--- src/rtl/ovl_fire_collector.sv ---
// Collects per-checker fire pulses into pending flags and reports them one at a time, round-robin, over a valid/ready port.
// Optional statistics counters are built only when OVL_FIRE_COUNT_EN is defined; otherwise the counter ports read 0.
module ovl_fire_collector #(
    parameter int NUM_CHECKERS = 8,
    parameter int ID_WIDTH     = 3,
    parameter int CNT_WIDTH    = 8
) (
    input  logic                    clk,
    input  logic                    reset_n,
    input  logic                    enable,
    input  logic                    clear,
    input  logic [NUM_CHECKERS-1:0] fire_in,
    output logic                    rpt_valid,
    input  logic                    rpt_ready,
    output logic [ID_WIDTH-1:0]     rpt_id,
    output logic                    overrun,
    output logic [CNT_WIDTH-1:0]    fire_count,
    output logic [CNT_WIDTH-1:0]    overrun_count
);

    localparam logic [0:0] ST_IDLE    = 1'b0;
    localparam logic [0:0] ST_PRESENT = 1'b1;

    logic [0:0]              state;
    logic [NUM_CHECKERS-1:0] pending;
    logic [NUM_CHECKERS-1:0] fire_q;
    logic [NUM_CHECKERS-1:0] ack_mask;
    logic [NUM_CHECKERS-1:0] lost;
    logic [NUM_CHECKERS-1:0] pending_nxt;
    logic [ID_WIDTH-1:0]     last_id;

    // First set bit of req searching upward from last+1, wrapping at NUM_CHECKERS.
    function automatic logic [ID_WIDTH-1:0] rr_pick(input logic [NUM_CHECKERS-1:0] req,
                                                    input logic [ID_WIDTH-1:0]     last);
        logic found;
        int   idx;
        rr_pick = '0;
        found   = 1'b0;
        for (int k = 0; k < NUM_CHECKERS; k++) begin
            idx = (int'(last) + 1 + k) % NUM_CHECKERS;
            if (!found && req[idx]) begin
                rr_pick = ID_WIDTH'(idx);
                found   = 1'b1;
            end
        end
    endfunction

    // A fire landing on the same edge its flag is acknowledged re-arms the flag instead of being lost.
    always_comb begin
        fire_q      = enable ? fire_in : '0;
        ack_mask    = (state == ST_PRESENT && rpt_ready) ? (NUM_CHECKERS'(1) << rpt_id) : '0;
        lost        = fire_q & pending & ~ack_mask;
        pending_nxt = (pending & ~ack_mask) | fire_q;
    end

    assign rpt_valid = (state == ST_PRESENT);

    always_ff @(posedge clk or negedge reset_n) begin
        if (!reset_n) begin
            state   <= ST_IDLE;
            pending <= '0;
            rpt_id  <= '0;
            last_id <= ID_WIDTH'(NUM_CHECKERS - 1);
            overrun <= 1'b0;
        end else if (clear) begin
            state   <= ST_IDLE;
            pending <= '0;
            overrun <= 1'b0;
        end else begin
            pending <= pending_nxt;
            overrun <= |lost;
            case (state)
                ST_IDLE: begin
                    if (|pending) begin
                        rpt_id <= rr_pick(pending, last_id);
                        state  <= ST_PRESENT;
                    end
                end
                default: begin
                    if (rpt_ready) begin
                        last_id <= rpt_id;
                        state   <= ST_IDLE;
                    end
                end
            endcase
        end
    end

`ifdef OVL_FIRE_COUNT_EN
    localparam int SUM_W = CNT_WIDTH + 6;

    logic [NUM_CHECKERS-1:0] accepted;
    logic [CNT_WIDTH-1:0]    fire_cnt_q;
    logic [CNT_WIDTH-1:0]    ovr_cnt_q;

    function automatic logic [SUM_W-1:0] popcount(input logic [NUM_CHECKERS-1:0] v);
        popcount = '0;
        for (int i = 0; i < NUM_CHECKERS; i++) begin
            popcount = popcount + SUM_W'(v[i]);
        end
    endfunction

    function automatic logic [CNT_WIDTH-1:0] sat_add(input logic [CNT_WIDTH-1:0] a,
                                                     input logic [SUM_W-1:0]     b);
        logic [SUM_W-1:0] s;
        s = SUM_W'(a) + b;
        if (s > SUM_W'({CNT_WIDTH{1'b1}})) begin
            sat_add = '1;
        end else begin
            sat_add = s[CNT_WIDTH-1:0];
        end
    endfunction

    assign accepted = fire_q & ~lost;

    always_ff @(posedge clk or negedge reset_n) begin
        if (!reset_n) begin
            fire_cnt_q <= '0;
            ovr_cnt_q  <= '0;
        end else if (clear) begin
            fire_cnt_q <= '0;
            ovr_cnt_q  <= '0;
        end else begin
            fire_cnt_q <= sat_add(fire_cnt_q, popcount(accepted));
            ovr_cnt_q  <= sat_add(ovr_cnt_q, popcount(lost));
        end
    end

    assign fire_count    = fire_cnt_q;
    assign overrun_count = ovr_cnt_q;
`else
    assign fire_count    = '0;
    assign overrun_count = '0;
`endif

endmodule

--- config.mk ---
export PLATFORM = ihp-sg13g2
export DESIGN_NAME = ovl_fire_collector
export DESIGN_NICKNAME = d
export VERILOG_FILES = /design/src/rtl/ovl_fire_collector.sv
export SDC_FILE = /design/constraint.sdc
export NUM_CORES = 1
export LEC_CHECK = 0
export ABC_AREA = 1
export BUFFER_PORTS_ARGS = -buffer_cell sg13g2_buf_2
export CELL_PAD_IN_SITES_DETAIL_PLACEMENT = 0
export CELL_PAD_IN_SITES_GLOBAL_PLACEMENT = 2
export CORE_ASPECT_RATIO = 1.5
export CORE_UTILIZATION = 32
export DETAILED_ROUTE_END_ITERATION = 16
export PLACE_DENSITY = 0.79
export SLEW_MARGIN = 20
export SYNTH_ARGS = -nofsm -noshare
export SYNTH_HDL_FRONTEND = slang
export SYNTH_SLANG_ARGS = --single-unit
--- constraint.sdc ---
create_clock -name clk -period 1.9 [get_ports clk]
set_clock_uncertainty 0.2 [all_clocks]
set_input_delay 0.285 -clock clk [delete_from_list [all_inputs] [get_ports clk]]
set_output_delay 0.285 -clock clk [all_outputs]
set_load 0.05 [all_outputs]
==> flow_metrics.tcl, run 1 <==
set metrics [dict create \
    grt_pass1_vias 1444 \
    cts_hold_buf 0 \
    leakage_nw 326 \
    cpLargestDelayFamily "simple AND/OR/NAND/NOR gates" \
    grt_antenna_before_repair 0 \
    synth_mux_area_share_pct 0.666 \
    setup-violations-final 0 \
    clkTransAtPathRegs_ns 0.04 \
    rsz0062_at_grt "yes" \
    drv_slew 0 \
    routed_via_density 5.49 \
    critical_path_buf_inv_count 2 \
    post_drt_wl_per_cell_um 20.7 \
    num_rows 29 \
    min_period_over_period_pct 94.5 \
    max-vdd-ir-drop_mv 5.29 \
    yosysUniqueCellTypes 28 \
    crit_path_frequent_cell "nand2_2" \
    final_nets 296 \
    critPathArrivalTime_ns 1.65 \
    hold_viol_final 0 \
    n_antenna_cell 0 \
    swShare_pct 47.2 \
    cp_cell_sequence "xor2_1, buf_1, nand2_2, nand2_2, nand2_2, nand2_2, nand2_2, nor3_2, buf_1, nand3_1, nand2_1, nand2_1, nand2_1, nor2_1, a21oi_1" \
    clock-root-buffer "buf_4" \
    most-common-layout-cells "nand2_1, inv_1, a21oi_1" \
    cts_tree "built" \
    wl_mm 5.81 \
    p_switching_w 0.00106 \
    drc_errors 0 \
    power_w 0.00224 \
    port-buffer-count 17 \
    p_per_area_nw_per_um2 747 \
    hold_class "input port to flip-flop" \
    synth_comb_area_leader "simple AND/OR/NAND/NOR gates" \
    seq_area_frac_synth_pct 28.8 \
    synth_compound_area_share_pct 11.1 \
    syn_area_um2 2720 \
    seqPwrFrac_pct 29.3 \
    drive_gt1_share_pct 16.0 \
    start_kind "flip-flop" \
    layout_commonest_cell "nand2_1" \
    synth-simple-area-share_pct 41.5 \
    dp_hpwl_mm 4.90 \
    nFillCells 594 \
    yosys_register_bits 16 \
    cpPeakStageDelay_ns 0.24 \
    tritoncts.num_buffers 5 \
    synth.area.top_cells "dfrbpq_1, nand2_1, a21oi_1" \
    yosys.area_share.xor_xnor_pct 2.66 \
    vias 1543 \
    cap_viol_max_count 0 \
    crit_path_end_kind "flip-flop" \
    yosys.area.top_type "dfrbpq_1" \
    clock_latency_ns 0.18 \
    drt_first_iter_violations 100 \
    core-area_um2 8210 \
    slew_headroom_pct 88.3 \
    finish.utilization_pct 36.6 \
    yosysWarnings 1 \
    syn_inst 245 \
    tap_cells 0 \
    criticalPathCategory "flip-flop to flip-flop" \
    grt_start_max_net_pins 9 \
    clockPowerShare_pct 7.5 \
    ant_nets 0 \
    worst_pin_slew_ns 0.292 \
    dieHeight_um 148 \
    gp_congestion 0.495 \
    combPwrFrac_pct 63.2 \
    syn_avg_cell_area_um2 11.1 \
    grt_usage_pct 5.16 \
    synth_top_area_share_pct 28.8 \
    required_ns 1.76 \
    htreeDepth 2 \
    min_period_ns 1.79 \
    drtPass1Iterations 4 \
    outcome "completed" \
    clock-sinks 16 \
    dieWidth_um 110 \
    cp_slowest_cell "dfrbpq_2" \
    internal-power_w 0.00118 \
    io_pins 34 \
    die_area_um2 16300 \
    clock.fmax_mhz 557 \
    clockBufferDepth 2 \
    overflow 0 \
    grt_first_pass_wirelength_mm 9.23 \
    initial_utilization_pct 33.2 \
    critPathMaxFanout 8 \
    synthToLayoutAreaGrowth_pct 10.2 \
    drv_fanout 0 \
    fin_setup_tns_ns 0 \
]
[worst paths after layout]
check                      startpoint         end  slack, ns  cells past startpoint
setup / recovery           last_id[1]   rpt_id[1]       0.11                     15
hold / removal                  clear  pending[3]       0.04                      2
setup reg to reg           last_id[1]   rpt_id[1]       0.11                     15
hold reg to reg             rpt_id[2]  last_id[2]       0.17                      1
max in group asynchronous     reset_n     overrun       1.07                      2
min in group asynchronous     reset_n   rpt_valid       0.13                      1
[worst reg2reg max path, stage delays in order, from the launching register on]
cell,delay (ns)
dfrbpq_2,0.24
xor2_1,0.22
buf_1,0.12
nand2_2,0.06
nand2_2,0.05
nand2_2,0.05
nand2_2,0.05
nand2_2,0.07
nor3_2,0.14
buf_1,0.10
nand3_1,0.08
nand2_1,0.07
nand2_1,0.07
nand2_1,0.05
nor2_1,0.04
a21oi_1,0.07
[routing by layer]
| layer | wire, um | global-route usage [%] |
|---|---|---|
| Metal5 | 0 | 0 |
| Metal4 | 292 | 0 |
| Metal2 | 3560 | 16.5 |
| Metal3 | 1960 | 5.70 |
[power by group through the flow]
| stage | clock (W) | combinational, W | sequential (W) |
|---|---|---|---|
| after floorplan | 0 | 0.00104 | 0.000676 |
| after global placement | 0 | 0.00133 | 0.000651 |
| after detailed placement | 0 | 0.00131 | 0.000649 |
| after CTS | 0.000170 | 0.00132 | 0.000646 |
| after global routing | 0.000182 | 0.00158 | 0.000667 |
| final | 0.000168 | 0.00142 | 0.000657 |
[area by class of cell]
type,count,area [um2],share of cell area [%]
clock buffers,5,72.6,2.42
inverters,31,178,5.93
multi-input cells,176,1520,50.8
flip-flops and latches,16,787,26.2
tie cells,16,116,3.87
repair buffers,37,323,10.8
[cells in the mapped netlist]
| cell | instances |
|---|---|
| xor2_1 | 1 |
| nor3_1 | 3 |
| nor3_2 | 1 |
| inv_1 | 30 |
| tielo | 1 |
| buf_2 | 1 |
| o21ai_1 | 7 |
| nor2_2 | 4 |
| nor2_1 | 24 |
| xnor2_1 | 4 |
| buf_16 | 2 |
| nand2b_1 | 1 |
| nor2b_1 | 2 |
| nor2b_2 | 2 |
| nor4_1 | 2 |
| a21oi_1 | 25 |
| or2_1 | 2 |
| dfrbpq_1 | 16 |
| nand2_1 | 64 |
| and3_1 | 1 |
| nand2_2 | 6 |
| mux2_1 | 1 |
| nand4_1 | 4 |
| a21o_1 | 1 |
| buf_4 | 1 |
| buf_1 | 17 |
| nand3_1 | 21 |
| inv_2 | 1 |
[cell families (layout without fill, tap and decap cells)]
logic type	Yosys count	count (layout)
buf+inv	52	73
xor+xnor	5	5
flops	16	16
mux	1	1
simple gates	137	137
compound gates	33	33
other cells	1	16
[sequential cells by signal, indices dropped and copies added, names as in the netlist]
signal / flops
pending: 8
overrun: 1
rpt_valid: 1
last_id: 3
rpt_id: 3
[repair_timing]
action	CTS	global route
pin swaps	0	5
gates resized for setup	1	8
setup endpoints to repair	1	3
setup buffers	0	8
[through the flow]
| step | setup WS (ns) | hold WS (ns) | instances | instance area, um2 |
|---|---|---|---|---|
| after global placement | 0.0106 | 0.129 | 268 | 2840 |
| after CTS | 0.0176 | 0.0381 | 273 | 2910 |
| after detailed placement | 0.0165 | 0.136 | 268 | 2840 |
| final | 0.105 | 0.0384 | 281 | 3000 |
| after global routing | -0.0318 | 0.0354 | 281 | 3000 |
| after floorplan | 0.286 | 0.156 | 260 | 2830 |
Power figures use the tool's default switching activity.
==> run 2, diff against run 1 <==
CELL_PAD_IN_SITES_DETAIL_PLACEMENT = 2   (was 0)
==> flow_metrics.tcl, run 2 (same netlist as run 1, synthesis figures left out) <==
set metrics [dict create \
    dieHeight_um 148 \
    regMostFlops "pending" \
    post_drt_wl_per_cell_um 24.2 \
    wl_metal3_mm 2.27 \
    clock.fmax_mhz 543 \
    dieWidth_um 110 \
    final_nets 301 \
    final_area_um2 3060 \
    n_antenna_cell 0 \
    clock_latency_ns 0.18 \
    r2r_cells 13 \
    max-vdd-ir-drop_mv 7.39 \
    drv_slew 0 \
    outcome "completed" \
    most-common-layout-cells "nand2_1, inv_1, a21oi_1" \
    cpPeakStageDelay_ns 0.29 \
    criticalPathCategory "flip-flop to flip-flop" \
    drv_fanout 0 \
    combPwrFrac_pct 65.3 \
    min_period_ns 1.84 \
    whs_path_depth 2 \
    path_depth 13 \
    finish.utilization_pct 37.2 \
    route.top_layer_used "Metal4" \
    worst_pin_slew_ns 0.305 \
    cap_viol_max_count 0 \
    io_pins 34 \
    die_area_um2 16300 \
    place_ws_ns -0.0250 \
    clock-root-buffer "buf_4" \
    p_per_area_nw_per_um2 779 \
    critPathArrivalTime_ns 1.70 \
    grt_pass1_vias 1631 \
    crit_path_end_kind "flip-flop" \
    crit_path_start "last_id[0]" \
    synthToLayoutAreaGrowth_pct 12.2 \
    drive_gt1_share_pct 17.5 \
    htreeDepth 2 \
    r2r-start "last_id[0]" \
    p_switching_w 0.00117 \
    cp_slowest_cell "xor2_1" \
    wl_metal4_um 43 \
    top_regs "pending (8), last_id (3), rpt_id (3)" \
    initial_utilization_pct 33.2 \
    port-buffer-count 17 \
    required_ns 1.76 \
    grt_usage_pct 5.86 \
    drc_errors 0 \
    tritoncts.num_buffers 5 \
    grt_first_pass_wirelength_mm 10.5 \
    power_w 0.00238 \
    ant_nets 0 \
    layout_commonest_cell "nand2_1" \
    core-area_um2 8210 \
    critical_path_buf_inv_count 1 \
    num_rows 29 \
    drt-metal2-wl_mm 4.60 \
    drt_first_iter_violations 75 \
    grt_antenna_before_repair 0 \
    rr_endpoint "rpt_id[1]" \
    cp_cell_sequence "xor2_1, nand2_2, nand2_2, nand2_2, nand2_2, nand2_2, nor3_2, buf_2, nand3_1, nor2_2, nor2b_2, nand2b_1, a21oi_1" \
    start_kind "flip-flop" \
    grt_start_max_net_pins 9 \
    hold_viol_final 0 \
    clockBufferDepth 2 \
    setup-violations-final 0 \
    critPathMaxFanout 7 \
    cts_tree "built" \
    overflow 0 \
    gp_congestion 0.495 \
    nFillCells 641 \
    r2r_slack_ns 0.06 \
    whs_ns 0.0313 \
    routed_via_density 5.49 \
    swShare_pct 49.1 \
    vias 1569 \
    tap_cells 0 \
    clockPowerShare_pct 7.3 \
    clock-sinks 16 \
    internal-power_w 0.00121 \
    wl_mm 6.92 \
    leakage_nw 317 \
    crit_path_frequent_cell "nand2_2" \
    slew_headroom_pct 87.8 \
    clkTransAtPathRegs_ns 0.04 \
    min_period_over_period_pct 96.9 \
    dp_hpwl_mm 5.65 \
    cpLargestDelayFamily "simple AND/OR/NAND/NOR gates" \
    placed_cell_area_um2 2840 \
    seqPwrFrac_pct 27.4 \
    largest_register_ffs 8 \
    drtPass1Iterations 4 \
    setup_slack_ns 0.0588 \
    critPathCapture "rpt_id[1]" \
    hold_class "input port to flip-flop" \
]
-- run 2: changes by cell type in the layout (fill, tap and decap cells not counted), sizes merged --
cell | before | now
buf | 42 | 47
-- run 2: power groups by stage --
stage	Clock (W)	Sequential, W	Combinational, W
finish	0.000173	0.000652	0.00156
global route	0.000192	0.000666	0.00172
CTS	0.000178	0.000651	0.00137
detailed placement	0	0.000654	0.00136
global placement	0	0.000651	0.00133
floorplan	0	0.000676	0.00104
-- run 2: timing repair --
item	in CTS	in global routing
gates resized for setup	2	12
pin swaps	0	8
endpoints found under the setup margin	1	3
hold buffers	0	0
setup buffers	0	13
-- run 2: worst min-delay path by stage --
| stage | from | end |
|---|---|---|
| after floorplan | pending[3] | pending[3] |
| after global placement | rpt_id[2] | last_id[2] |
| after detailed placement | rpt_id[2] | last_id[2] |
| after CTS | clear | pending[3] |
| after global routing | clear | pending[3] |
| final | clear | pending[3] |
-- run 2: cell type report --
type | instances | area, um2 | share of cell area, %
repair buffers | 42 | 357 | 11.7
inverters | 31 | 178 | 5.82
tie cells | 16 | 116 | 3.80
flip-flops and latches | 16 | 789 | 25.8
multi-input cells | 176 | 1540 | 50.5
clock buffers | 5 | 72.6 | 2.38
-- run 2: per-layer routing --
metal   GRT usage, %  vias up
Metal1             -      843
Metal2          18.3      717
Metal3          6.73        9
Metal4             0        0
Metal5             0        -
-- run 2: metrics by stage --
| stage | TNS [ns] | instances |
|---|---|---|
| floorplan | 0 | 260 |
| global placement | 0 | 268 |
| detailed placement | -0.0250 | 268 |
| CTS | 0 | 273 |
| global route | -0.232 | 286 |
| finish | 0 | 286 |
-- run 2: worst register-to-register path, stage delays in order, from the launching register on --
cell      delay (ns)
dfrbpq_2        0.24
xor2_1          0.29
nand2_2         0.11
nand2_2         0.06
nand2_2         0.06
nand2_2         0.06
nand2_2         0.08
nor3_2          0.12
buf_2           0.12
nand3_1         0.10
nor2_2          0.10
nor2b_2         0.04
nand2b_1        0.08
a21oi_1         0.07
==> run 3, diff against run 2 <==
PLACE_DENSITY = unset   (was 0.79)
PLACE_DENSITY_LB_ADDON = 0.15   (was unset)
==> flow_metrics.tcl, run 3 (same netlist as run 1, synthesis figures left out) <==
set metrics [dict create \
    dieHeight_um 148 \
    leakage_nw 317 \
    dieWidth_um 110 \
    drc_errors 0 \
    cts_tree "built" \
    htreeDepth 2 \
    clock-sinks 16 \
    drt_first_iter_violations 87 \
    criticalPathCategory "flip-flop to flip-flop" \
    grt_usage_pct 6.01 \
    post_drt_wl_per_cell_um 24.3 \
    clock_latency_ns 0.18 \
    routed_via_density 5.42 \
    clock.fmax_mhz 555 \
    setup-violations-final 0 \
    slew_headroom_pct 86.3 \
    most-common-layout-cells "nand2_1, inv_1, buf_1" \
    vias 1578 \
    die_area_um2 16300 \
    min_period_over_period_pct 94.8 \
    synthToLayoutAreaGrowth_pct 13.1 \
    max-vdd-ir-drop_mv 6.40 \
    ant_nets 0 \
    gp_congestion 0.480 \
    layout_commonest_cell "nand2_1" \
    cts_hold_buf 0 \
    grt_antenna_before_repair 0 \
    drv_fanout 0 \
    grt_start_max_net_pins 9 \
    critPathArrivalTime_ns 1.67 \
    clkTransAtPathRegs_ns 0.04 \
    start_kind "flip-flop" \
    required_ns 1.77 \
    power_w 0.00237 \
    crit_path_end_kind "flip-flop" \
    port-buffer-count 17 \
    initial_utilization_pct 33.2 \
    final_cells 291 \
    n_antenna_cell 0 \
    outcome "completed" \
    overflow 0 \
    clockBufferDepth 2 \
    top_regs "pending (8), last_id (3), rpt_id (3)" \
    grt_first_pass_wirelength_mm 10.6 \
    wl_mm 7.08 \
    cap_viol_max_count 0 \
    io_pins 34 \
    regMostFlops "pending" \
    critPathMaxFanout 8 \
    p_per_area_nw_per_um2 770 \
    tap_cells 0 \
    min_period_ns 1.80 \
    drive_gt1_share_pct 15.8 \
    num_rows 29 \
    clock-root-buffer "buf_4" \
    tritoncts.num_buffers 5 \
    grt_pass1_vias 1617 \
    drtPass1Iterations 4 \
    worst_pin_slew_ns 0.343 \
    nFillCells 638 \
    largest_register_ffs 8 \
    hold_class "input port to flip-flop" \
    hold_viol_final 0 \
    final_nets 306 \
    dp_hpwl_mm 5.73 \
    placed_cells 271 \
    drv_slew 0 \
    core-area_um2 8210 \
]
## run 3: cell types whose count changed in the layout (fill, tap and decap cells not counted)
cell / change
dfrbpq_1: +1
buf_2: -1
nand2_1: +1
inv_4: -1
inv_1: +1
dfrbpq_2: -1
buf_1: +6
nand2_2: -1
## run 3: final timing paths
kind                            slack [ns]       start         end  cells past startpoint
worst min register to register        0.15   rpt_id[2]  last_id[2]                      1
max in group asynchronous             1.10     reset_n  pending[1]                      2
worst max-delay path                   0.1  last_id[1]   rpt_id[0]                     13
min in group asynchronous             0.10     reset_n  last_id[1]                      1
worst max register to register         0.1  last_id[1]   rpt_id[0]                     13
worst min-delay path                  0.03       clear  pending[3]                      2
## run 3: final cells by class
class                      count  area, um2  area share [%]
multi-input combinational    176       1540            50.0
inverter                      31        172            5.60
timing repair buffer          47        392            12.7
sequential                    16        787            25.6
clock buffer                   5       72.6            2.36
tie                           16        116            3.77
## run 3: timing repair
item	4_1_cts	5_1_grt
setup endpoints to repair	0	3
gates resized for setup	0	11
setup buffers	0	15
## run 3: metrics by stage
stage / setup WS (ns) / setup TNS (ns) / hold slack [ns] / utilization (%) / area [um2]
5_1_grt: -0.0604 / -0.141 / 0.0266 / 37.5 / 3080
6_report: 0.0980 / 0 / 0.0319 / 37.5 / 3080
3_5_place_dp: 0.0705 / 0 / 0.140 / 34.8 / 2860
2_1_floorplan: 0.286 / 0 / 0.156 / - / 2830
3_3_place_gp: 0.118 / 0 / 0.147 / 34.8 / 2860
4_1_cts: 0.0382 / 0 / 0.0266 / 35.7 / 2930
## run 3: worst max-delay path: stages, from the launching register on
cell,delay [ns]
dfrbpq_2,0.24
xor2_1,0.29
nand2_2,0.11
nand2_2,0.07
nand2_2,0.05
nand2_2,0.06
nand2_2,0.07
nor3_2,0.14
nand3_1,0.12
nor2_2,0.10
nor2b_2,0.05
nand2_1,0.04
nand3_1,0.09
nand2_1,0.05
## run 3: power breakdown
group,total [W],switching (W),internal (W)
registers,0.000644,0.0000775,0.000567
logic,0.00154,0.000992,0.000549
clock network,0.000185,0.0000881,0.0000966
## run 3: per-layer routing
| metal | vias to the layer above | track usage, % | routed length (um) |
|---|---|---|---|
| Metal3 | 12 | 6.80 | 2220 |
| Metal2 | 712 | 19.0 | 4800 |
| Metal4 | 0 | 0 | 53 |
| Metal1 | 854 | - | - |
| Metal5 | - | 0 | 0 |
